$ cat src/rtl/pipemem_pkg.sv
// pipe_pkg: shared datapath widths and the MEM-stage state encoding
package pipe_pkg;
  localparam int WORD_W = 32;
  localparam int RN_W = 5;
  typedef enum logic [1:0] {IDLE, WAIT, DONE} mem_state_t;
endpackage

$ cat src/rtl/pipemem_if.sv
// pipemem_if: data-memory port; master (MEM stage) drives req/we/addr/wdata and takes ack/rdata back
interface pipemem_if;
  import pipe_pkg::*;
  logic req, we, ack;
  logic [WORD_W-3:0] addr;
  logic [WORD_W-1:0] wdata, rdata;
  modport master(output req, we, addr, wdata, input ack, rdata);
  modport slave(input req, we, addr, wdata, output ack, rdata);
endinterface

$ cat src/rtl/pipemem_timer.sv
// pipemem_timer: wait counter (clock/reset/clr/load/en in, expired out); load starts at 1, expired once it reaches TIMEOUT
module pipemem_timer #(parameter int TIMEOUT = 15) (
  input  logic clock,
  input  logic reset,
  input  logic clr,
  input  logic load,
  input  logic en,
  output logic expired
);
  logic [7:0] cnt;
  always_ff @(posedge clock)
    if (reset || clr) cnt <= '0;
    else if (load) cnt <= 8'd1;
    else if (en) cnt <= cnt + 8'd1;
  assign expired = cnt == 8'(TIMEOUT);
endmodule

$ cat src/rtl/pipemem.sv
// pipemem: MEM stage; EX/MEM fields in (em*), MEM/WB fields out (m*), mstall upstream, dmem req/ack master port, sticky merr
module pipemem import pipe_pkg::*; #(parameter int TIMEOUT = 15) (
  input  logic              clock,
  input  logic              reset,
  input  logic              emwreg,
  input  logic              emm2reg,
  input  logic              emwmem,
  input  logic [WORD_W-1:0] emalu,
  input  logic [WORD_W-1:0] emb,
  input  logic [RN_W-1:0]   emrn,
  output logic              mwreg,
  output logic              mm2reg,
  output logic [WORD_W-1:0] mmo,
  output logic [WORD_W-1:0] malu,
  output logic [RN_W-1:0]   mrn,
  output logic              mstall,
  output logic              merr,
  pipemem_if.master         dmem
);
  mem_state_t state, nxt;
  logic memop, misal, go, fin, expired, abort, req;
  logic [WORD_W-1:0] mmo_r;
  assign memop = emm2reg | emwmem;
  assign misal = memop & (emalu[1:0] != 2'b00);
  assign go = state == IDLE && memop && !misal;
  assign fin = state == WAIT && (dmem.ack || expired);
  pipemem_timer #(.TIMEOUT(TIMEOUT)) u_timer (
    .clock,
    .reset,
    .clr(state == DONE),
    .load(go),
    .en(state == WAIT),
    .expired
  );
  always_ff @(posedge clock) state <= reset ? IDLE : nxt;
  always_comb nxt = go ? WAIT : fin ? DONE : state == WAIT ? WAIT : IDLE;
  always_comb begin
    mstall = go || state == WAIT;
    mwreg = mstall ? 1'b0 : state == DONE ? emwreg & ~abort : emwreg & ~misal;
    mm2reg = mstall ? 1'b0 : emm2reg;
    mmo = state == DONE && !abort ? mmo_r : '0;
  end
  always_ff @(posedge clock)
    if (reset) begin
      req <= 1'b0;
      abort <= 1'b0;
      merr <= 1'b0;
      mmo_r <= '0;
    end else begin
      req <= go || (state == WAIT && !fin);
      abort <= fin && !dmem.ack;
      merr <= merr || (state == IDLE && misal) || (fin && !dmem.ack);
      if (state == WAIT && dmem.ack) mmo_r <= emm2reg ? dmem.rdata : '0;
    end
  assign dmem.req = req;
  assign dmem.we = emwmem;
  assign dmem.addr = emalu[WORD_W-1:2];
  assign dmem.wdata = emb;
  assign malu = emalu;
  assign mrn = emrn;
endmodule

$ cat src/flat_wrapper.sv
// flat-port wrapper written by rule: the top's interface ports become plain ports
module pipemem_flat import pipe_pkg::*;
#(parameter int TIMEOUT = 15)
  (clock, reset, emwreg, emm2reg, emwmem, emalu, emb, emrn, mwreg, mm2reg, mmo, malu, mrn, mstall, merr, dmem_req, dmem_we, dmem_addr, dmem_wdata, dmem_ack, dmem_rdata);
  pipemem_if dmem_i ();
  input  logic clock;
  input  logic reset;
  input  logic emwreg;
  input  logic emm2reg;
  input  logic emwmem;
  input  logic [WORD_W-1:0] emalu;
  input  logic [WORD_W-1:0] emb;
  input  logic [RN_W-1:0] emrn;
  output logic mwreg;
  output logic mm2reg;
  output logic [WORD_W-1:0] mmo;
  output logic [WORD_W-1:0] malu;
  output logic [RN_W-1:0] mrn;
  output logic mstall;
  output logic merr;
  output wire logic [$bits(dmem_i.req)-1:0] dmem_req;
  output wire logic [$bits(dmem_i.we)-1:0] dmem_we;
  output wire logic [$bits(dmem_i.addr)-1:0] dmem_addr;
  output wire logic [$bits(dmem_i.wdata)-1:0] dmem_wdata;
  input wire logic [$bits(dmem_i.ack)-1:0] dmem_ack;
  input wire logic [$bits(dmem_i.rdata)-1:0] dmem_rdata;
  assign dmem_req = dmem_i.req;
  assign dmem_we = dmem_i.we;
  assign dmem_addr = dmem_i.addr;
  assign dmem_wdata = dmem_i.wdata;
  assign dmem_i.ack = dmem_ack;
  assign dmem_i.rdata = dmem_rdata;
  pipemem #(.TIMEOUT(TIMEOUT)) u_core (.clock(clock), .reset(reset), .emwreg(emwreg), .emm2reg(emm2reg), .emwmem(emwmem), .emalu(emalu), .emb(emb), .emrn(emrn), .mwreg(mwreg), .mm2reg(mm2reg), .mmo(mmo), .malu(malu), .mrn(mrn), .mstall(mstall), .merr(merr), .dmem(dmem_i));
endmodule
$ cat config.mk
export PLATFORM = ihp-sg13g2
export DESIGN_NAME = pipemem_flat
export DESIGN_NICKNAME = d
export VERILOG_FILES = /design/src/rtl/pipemem_pkg.sv /design/src/rtl/pipemem_if.sv /design/src/rtl/pipemem_timer.sv /design/src/rtl/pipemem.sv /design/src/flat_wrapper.sv
export SDC_FILE = /design/constraint.sdc
export NUM_CORES = 1
export LEC_CHECK = 0
export BUFFER_PORTS_ARGS = -buffer_cell sg13g2_buf_2
export CELL_PAD_IN_SITES_DETAIL_PLACEMENT = 1
export CELL_PAD_IN_SITES_GLOBAL_PLACEMENT = 1
export CORE_MARGIN = 25
export CORE_UTILIZATION = 31
export DETAILED_ROUTE_END_ITERATION = 12
export PLACE_DENSITY_LB_ADDON = 0.12
export SLEW_MARGIN = 20
export SYNTH_ARGS = -nofsm -noshare
export SYNTH_HDL_FRONTEND = slang
export SYNTH_SLANG_ARGS = --single-unit
$ cat constraint.sdc
create_clock -name clock -period 1.7 [get_ports clock]
set_clock_uncertainty 0.05 [all_clocks]
set_input_delay 0 -clock clock [delete_from_list [all_inputs] [get_ports clock]]
set_output_delay 0 -clock clock [all_outputs]
set_load 0.01 [all_outputs]
$ cat ihp-sg13g2_excerpts/config.mk
# From ihp-sg13g2/config.mk (excerpt)
# The design's config.mk overrides what is set with ?=.
export DONT_USE_CELLS += \
sg13g2_lgcp_1 \
sg13g2_sighold \
sg13g2_slgcp_1 \
sg13g2_dfrbp_2
export CORE_MARGIN ?= 17.5
export PLACE_DENSITY ?= 0.65
export MIN_ROUTING_LAYER    ?= Metal2
export MAX_ROUTING_LAYER    ?= Metal5
$ cat ihp-sg13g2_excerpts/tech.lef
# From ihp-sg13g2/lef/sg13g2_tech.lef (excerpt)
LAYER Metal1
  TYPE ROUTING ;
  DIRECTION HORIZONTAL ;
  PITCH 0.42 ;
  WIDTH 0.16 ;
END Metal1
LAYER Metal2
  TYPE ROUTING ;
  DIRECTION VERTICAL ;
  PITCH 0.48 ;
  WIDTH 0.20 ;
END Metal2
LAYER Metal3
  TYPE ROUTING ;
  DIRECTION HORIZONTAL ;
  PITCH 0.42 ;
  WIDTH 0.20 ;
END Metal3
LAYER Metal4
  TYPE ROUTING ;
  DIRECTION VERTICAL ;
  PITCH 0.48 ;
  WIDTH 0.20 ;
END Metal4
LAYER Metal5
  TYPE ROUTING ;
  DIRECTION HORIZONTAL ;
  PITCH 0.42 ;
  WIDTH 0.20 ;
END Metal5
# From ihp-sg13g2/lef/sg13g2_stdcell.lef (excerpt)
SITE CoreSite
  CLASS CORE ;
  SIZE 0.48 BY 3.78 ;
END CoreSite
$ cat ihp-sg13g2_excerpts/setRC.tcl
# From ihp-sg13g2/setRC.tcl (excerpt)
# Resistance in kohm and capacitance in pF, per um of wire. Final timing uses extracted values instead.
set_layer_rc -layer Metal2 -resistance 2.53519E-03 -capacitance 1.69121E-04
set_layer_rc -layer Metal3 -resistance 1.54329E-03 -capacitance 1.82832E-04
set_layer_rc -layer Metal4 -resistance 6.31424E-04 -capacitance 1.66454E-04
set_layer_rc -layer Metal5 -resistance 6.84051E-04 -capacitance 8.57431E-05
set_wire_rc -signal -resistance 2.07259E-03 -capacitance 1.73072E-04
set_wire_rc -clock -resistance 2.48603E-03 -capacitance 1.44812E-04
$ cat ihp-sg13g2_excerpts/cells.lib
/* An excerpt, not the whole library; the values are those that the flow read. It holds, for a
   selection of cell families, the type with the most total area after synthesis. It also covers
   part of the worst setup path after synthesis. Delay tables are given for some arcs of that path,
   cut to the rows and columns near its slews and loads. Everything else is left out. */
/* ihp-sg13g2/lib/sg13g2_stdcell_typ_1p20V_25C.lib */
library (sg13g2_stdcell_typ_1p20V_25C) {
  delay_model : table_lookup;
  capacitive_load_unit (1,pf);
  leakage_power_unit : "1pW";
  time_unit : "1ns";
  voltage_unit : "1V";
  nom_temperature : 25;
  nom_voltage : 1.2;
  operating_conditions (sg13g2_stdcell_typ_1p20V_25C) {
    process : 1;
    temperature : 25;
    voltage : 1.2;
  }
  lu_table_template (TIMING_DELAY_7x7ds1) {
    variable_1 : input_net_transition;
    variable_2 : total_output_net_capacitance;
  }
  cell (sg13g2_a21oi_1) {
    area : 9.072;
    cell_leakage_power : 114.477;
    pin (Y) {
      direction : "output";
      function : "!((A1*A2)+B1)";
      timing () {
        related_pin : "A2";
        timing_sense : negative_unate;
        timing_type : combinational;
        cell_rise (TIMING_DELAY_7x7ds1) {
          index_1 ("0.0186, 0.0966");
          index_2 ("0.001, 0.0234, 0.039");
          values ( \
            "0.0549455, 0.186451, 0.276798", \
            "0.0831245, 0.219637, 0.310125" \
          );
        }
      }
    }
    pin (A1) {
      direction : "input";
      capacitance : 0.00301392;
      rise_capacitance : 0.00298592;
      fall_capacitance : 0.00304192;
    }
    pin (A2) {
      direction : "input";
      capacitance : 0.00304949;
      rise_capacitance : 0.00309582;
      fall_capacitance : 0.00300316;
    }
    pin (B1) {
      direction : "input";
      capacitance : 0.00287829;
      rise_capacitance : 0.0029488;
      fall_capacitance : 0.00280779;
    }
  }
  cell (sg13g2_and2_1) {
    area : 9.072;
    pin (X) {
      direction : "output";
      function : "(A*B)";
      timing () {
        related_pin : "B";
        timing_sense : positive_unate;
        timing_type : combinational;
        cell_rise (TIMING_DELAY_7x7ds1) {
          index_1 ("0.0186, 0.0966");
          index_2 ("0.001, 0.0234, 0.039");
          values ( \
            "0.0708644, 0.139707, 0.183297", \
            "0.101782, 0.171414, 0.21506" \
          );
        }
      }
    }
    pin (A) {
      direction : "input";
      capacitance : 0.00254256;
      rise_capacitance : 0.00254437;
      fall_capacitance : 0.00254074;
    }
    pin (B) {
      direction : "input";
      capacitance : 0.00253612;
      rise_capacitance : 0.0025895;
      fall_capacitance : 0.00248274;
    }
  }
  cell (sg13g2_buf_1) {
    area : 7.2576;
    cell_leakage_power : 110.317;
    pin (X) {
      direction : "output";
      function : "A";
    }
    pin (A) {
      direction : "input";
      capacitance : 0.00226339;
      rise_capacitance : 0.00229273;
      fall_capacitance : 0.00223405;
    }
  }
  cell (sg13g2_buf_8) {
    area : 23.5872;
    pin (X) {
      direction : "output";
      function : "A";
      timing () {
        related_pin : "A";
        timing_sense : positive_unate;
        timing_type : combinational;
        cell_rise (TIMING_DELAY_7x7ds1) {
          index_1 ("0.0186, 0.0966");
          index_2 ("0.001, 0.1872");
          values ( \
            "0.0558704, 0.128711", \
            "0.0936785, 0.167695" \
          );
        }
      }
    }
    pin (A) {
      direction : "input";
      capacitance : 0.00856578;
      rise_capacitance : 0.00870885;
      fall_capacitance : 0.00842272;
    }
  }
  cell (sg13g2_dfrbpq_1) {
    area : 48.9888;
    cell_leakage_power : 510.516;
    pin (Q) {
      direction : "output";
      function : "IQ";
      timing () {
        related_pin : "CLK";
        timing_sense : non_unate;
        timing_type : rising_edge;
        cell_rise (TIMING_DELAY_7x7ds1) {
          index_1 ("0.0186, 0.0966");
          index_2 ("0.0234, 0.039, 0.0648");
          values ( \
            "0.221556, 0.264872, 0.336742", \
            "0.259702, 0.303134, 0.374646" \
          );
        }
      }
    }
    pin (CLK) {
      direction : "input";
      capacitance : 0.00276968;
      rise_capacitance : 0.00296935;
      fall_capacitance : 0.00253673;
    }
    pin (D) {
      direction : "input";
      capacitance : 0.00141962;
      rise_capacitance : 0.00140953;
      fall_capacitance : 0.00142972;
    }
    pin (RESET_B) {
      direction : "input";
      capacitance : 0.00508666;
      rise_capacitance : 0.00509659;
      fall_capacitance : 0.00507838;
    }
    ff (IQ,IQN) {
      clear : "RESET_B'";
      clocked_on : "CLK";
      next_state : "D";
    }
  }
  cell (sg13g2_nand3_1) {
    area : 9.072;
    pin (Y) {
      direction : "output";
      function : "!(A*B*C)";
      timing () {
        related_pin : "C";
        timing_sense : negative_unate;
        timing_type : combinational;
        cell_fall (TIMING_DELAY_7x7ds1) {
          index_1 ("0.0186, 0.0966");
          index_2 ("0.001, 0.0234");
          values ( \
            "0.0571511, 0.192513", \
            "0.0828929, 0.223763" \
          );
        }
      }
    }
    pin (A) {
      direction : "input";
      capacitance : 0.00287977;
      rise_capacitance : 0.00291574;
      fall_capacitance : 0.0028438;
    }
    pin (B) {
      direction : "input";
      capacitance : 0.00300949;
      rise_capacitance : 0.00311491;
      fall_capacitance : 0.00290407;
    }
    pin (C) {
      direction : "input";
      capacitance : 0.00297917;
      rise_capacitance : 0.00310025;
      fall_capacitance : 0.00285809;
    }
  }
  cell (sg13g2_nor2b_2) {
    area : 12.7008;
    pin (Y) {
      direction : "output";
      function : "!(A+!B_N)";
      timing () {
        related_pin : "B_N";
        timing_sense : positive_unate;
        timing_type : combinational;
        cell_rise (TIMING_DELAY_7x7ds1) {
          index_1 ("0.0966, 0.174");
          index_2 ("0.001, 0.0468, 0.078");
          values ( \
            "0.116584, 0.252127, 0.34221", \
            "0.14183, 0.278166, 0.368214" \
          );
        }
      }
    }
    pin (A) {
      direction : "input";
      capacitance : 0.00567165;
      rise_capacitance : 0.00582798;
      fall_capacitance : 0.00551533;
    }
    pin (B_N) {
      direction : "input";
      capacitance : 0.00268047;
      rise_capacitance : 0.00272502;
      fall_capacitance : 0.00263592;
    }
  }
}
* Use of the excerpt's cells after synthesis
** Cells by type
- dfrbpq_1 :: count 44, area 2155.5 sq um
- buf_1 :: count 104, area 754.8 sq um
- a21oi_1 :: count 38, area 344.7 sq um
- nand3_1 :: count 35, area 317.5 sq um
- and2_1 :: count 33, area 299.4 sq um
- buf_8 :: count 5, area 117.9 sq um
- nor2b_2 :: count 1, area 12.7 sq um
- other types (19) :: count 93, area 811.0 sq um
- all cells :: count 353, area 4813.6 sq um

* Cell delays on the worst setup path before layout
No wires, ideal clock.
** Start of the path
- Path type :: register to register
- Launch clock arrival :: 0.0000 ns
** Arcs
- dfrbpq_1 :: timing arc CLK -> Q, edges rise -> rise, input slew 0.0000 ns, output load 0.0277 pF, arc delay 0.2243 ns
- nor2b_2 :: timing arc B_N -> Y, edges rise -> rise, input slew 0.1202 ns, output load 0.0170 pF, arc delay 0.1718 ns
- and2_1 :: timing arc B -> X, edges rise -> rise, input slew 0.0889 ns, output load 0.0087 pF, arc delay 0.1226 ns
- buf_8 :: timing arc A -> X, edges rise -> rise, input slew 0.0497 ns, output load 0.0353 pF, arc delay 0.0844 ns
- buf_8 :: timing arc A -> X, edges rise -> rise, input slew 0.0322 ns, output load 0.0310 pF, arc delay 0.0742 ns
- nand3_1 :: timing arc C -> Y, edges rise -> fall, input slew 0.0294 ns, output load 0.0030 pF, arc delay 0.0729 ns
- a21oi_1 :: timing arc A2 -> Y, edges fall -> rise, input slew 0.0586 ns, output load 0.0014 pF, arc delay 0.0718 ns
** End of the path
- Arrival :: 0.8221 ns
- Required time :: 1.5238 ns
- Path slack :: 0.7017 ns

==> key figures <==
Outcome
  – Status: completed

Yosys
  – Synth area leader: dfrbpq_1
  – Synth Instances: between 300 and 400
  – Synth cell types: 26
  – FF+latch count, synth: between 40 and 50
  – Ys Warns: 1
  – Avg Synthesized Cell Area: ~14 um2
  – Register area share after synthesis: ~45%
  – Post-Syn Area: 0.00481 mm2
  – Synth Flop Type: dfrbpq_1
  – Most frequent cells after synthesis: buf_1 (104), dfrbpq_1 (44), nand2_1 (39)
  – Ranking of synthesized cells by area: dfrbpq_1 (45%), buf_1 (16%), a21oi_1 (7.2%)
  – Most numerous cell in the Yosys netlist: buf_1
  – Synth top area share: approximately 45%

Timing
  – Setup-failing EPs final: 0
  – Final Hold Viols: 0
  – Pins over their fanout limit: 0
  – Unrepaired setup endpoints after global routing: no
  – Final Max Tran Viols: 0
  – Tcrit/Tclk final: between 80% and 90%
  – Worst Tran Pin Value: about 0.32 ns
  – Max Freq: 0.656 GHz
  – Post-Route Setup TNS: 0 ns
  – Hold_ws: roughly 0.053 ns
  – Period minus WS final: approximately 1.5 ns
  – Max_slew headroom: 87.2%

Global routing
  – First-pass GRT wire length: 21.9 mm
  – GR Overflow Total: 0
  – Initial antenna violation count: 0
  – GRT Total Usage: roughly 6.6%
  – Vias in the first global route: between 2000 and 3000
  – Largest net degree at the start of global routing: 9

Power
  – Combinational share of power: between 10% and 20%
  – Internal power: around 1.8 mW
  – Flop pwr share: approximately two thirds
  – Maximum vdd ir drop: approximately 11 mV
  – NetSw: around 0.39 mW
  – Static Leak: 508 nW
  – Clk pwr share: between 20% and 30%
  – Pwr Density: roughly 310 mW/mm2
  – Sw Share: 17.9%

Clock tree
  – CTS tree: done
  – # H-tree levels: 3
  – Clock latency on the worst-skew pair: roughly 0.23 ns
  – Post-CTS setup buffers: 0
  – Clk buf depth: 2
  – Worst-path clk slew: approximately 0.050 ns
  – Clock sink count: 44
  – CTS buffer count: 9
  – Clk root buf: buf_4

Run
  – Max-cap violations: 0

Die
  – Core area: 0.0150 mm2
  – Die Ht: roughly 170 um
  – Initial Util: 32.1%
  – I/O pins: roughly 240
  – Die Area: 0.0305 mm2
  – Die width: between 150 and 200 um
  – Num rows: 32
  – Well Taps: 0

Route
  – DRT Metal2 WL: around 8.3 mm
  – Vias per cell: a little under 5
  – Detailed-route DRC error count: 0
  – DR iter-0 viols: 89
  – Metal3 WL: between 7 and 8 mm
  – WL Metal4: 136 um
  – DR vias: ~2500
  – DRT Wirelength: about 16 mm
  – Drt pass-1 iters: 4
  – WL/cell: between 30 and 40 um
  – Post-DRT Antenna Nets: 0

Finish
  – Fillers: between 1000 and 1500
  – ANT cells: 0
  – Layout cell share with drive strength beyond 1: between 10% and 20%
  – NumNets Final: 608
  – Area grow syn2layout: 45.3%

Worst setup path
  – CP endpoint kind: flop
  – Worst-path maximum fanout: 8
  – Crit path launch type: flop
  – WS Path Type: flop to flop
  – Worst EP arrival: ~1.6 ns
  – Critical Path RT: 1.77 ns

Min path
  – Hold Crit Class: primary input to flop

Place
  – Hpwl dp: 8.76 mm
  – GP Congestion: about 0.54
  – Port Buffers: just under 80
-- state kept, by name (all words and copies together) (netlist names) --
name / flops
u_core.merr: 1
u_core.mmo_r: 32
u_core.abort: 1
u_core.state: 2
u_core.u_timer.cnt: 8
-- cell type report --
class / instances / area [um2] / area share (%)
timing repair buffer: 214 / 2690 / 38.5
sequential: 44 / 2160 / 30.8
multi-input combinational: 184 / 1650 / 23.6
tie: 44 / 319 / 4.57
clock buffer: 9 / 131 / 1.87
clock inverter: 4 / 21.8 / 0.311
inverter: 4 / 21.8 / 0.311
-- power groups by stage --
stage / Combinational, mW / Clock [mW] / Sequential (mW)
floorplan: 0.154 / 0 / 1.45
global placement: 0.139 / 0 / 1.45
detailed placement: 0.138 / 0 / 1.45
CTS: 0.314 / 0.472 / 1.43
global route: 0.356 / 0.504 / 1.43
finish: 0.326 / 0.445 / 1.43
-- cell families after synthesis --
kind of cell | count (synthesis) | share of synthesized area [%]
other | 1 | 0.151
XOR/XNOR | 8 | 2.41
buffers and inverters | 124 | 20.8
AO/OA/AOI/OAI | 40 | 7.65
flip-flops | 44 | 44.8
AND/OR/NAND/NOR | 136 | 24.2
-- placed cells by master, fill, tap and decap left out, types with 6 or more instances in the layout --
cell type / netlist / routed
xnor2_1: 6 / 6
inv_1: 4 / 8
a21oi_1: 38 / 38
buf_4: 1 / 10
dlygate4sd3_1: 0 / 108
nand3_1: 35 / 35
and2_1: 33 / 32
buf_2: 10 / 83
tiehi: 1 / 44
buf_1: 104 / 22
nand2_1: 39 / 39
nor2_1: 14 / 14
dfrbpq_1: 44 / 44
-- metal layers --
| metal | up-vias | share of wire (%) | GRT usage (%) |
|---|---|---|---|
| Metal5 | - | 0 | 0 |
| Metal4 | 0 | 0.87 | 0.0436 |
| Metal3 | 23 | 46 | 10.7 |
| Metal2 | 1138 | 54 | 16.2 |
| Metal1 | 1328 | - | - |
-- worst max-delay path: stages (launching register included) --
cell	delay, ns
dfrbpq_1	0.18
buf_1	0.13
nor2b_2	0.13
nand2_1	0.27
buf_1	0.15
nand2_1	0.05
a21oi_1	0.06
dlygate4sd3_1	0.38
-- worst paths after layout --
check / start / to / cells past startpoint / slack (ns)
hold / removal: emalu[1] / u_core.u_timer.cnt[0] / 4 / 0.05
hold reg to reg: u_core.mmo_r[10] / u_core.mmo_r[10] / 2 / 0.24
setup reg to reg: u_core.state[1] / u_core.mmo_r[6] / 7 / 0.18
setup / recovery: u_core.state[1] / u_core.mmo_r[6] / 7 / 0.18
-- per-stage QoR --
step / worst slack [ns] / power [mW] / area (um2) / std cells / utilization, %
floorplan: 0.702 / 1.60 / 5130 / 396 / -
global placement: 0.496 / 1.59 / 5070 / 382 / 33.9
detailed placement: 0.427 / 1.59 / 5070 / 382 / 33.9
CTS: 0.0613 / 2.21 / 6870 / 496 / 45.9
global route: 0.0125 / 2.29 / 6990 / 503 / 46.7
finish: 0.175 / 2.20 / 6990 / 503 / 46.7
-- repair_timing --
action / in CTS / in global routing
gates resized for setup: 0 / 3
hold endpoints to repair: 133 / 9
setup endpoints to repair: 0 / 5
hold buffers: 101 / 7
No activity file was read; power rests on OpenSTA's default activity.
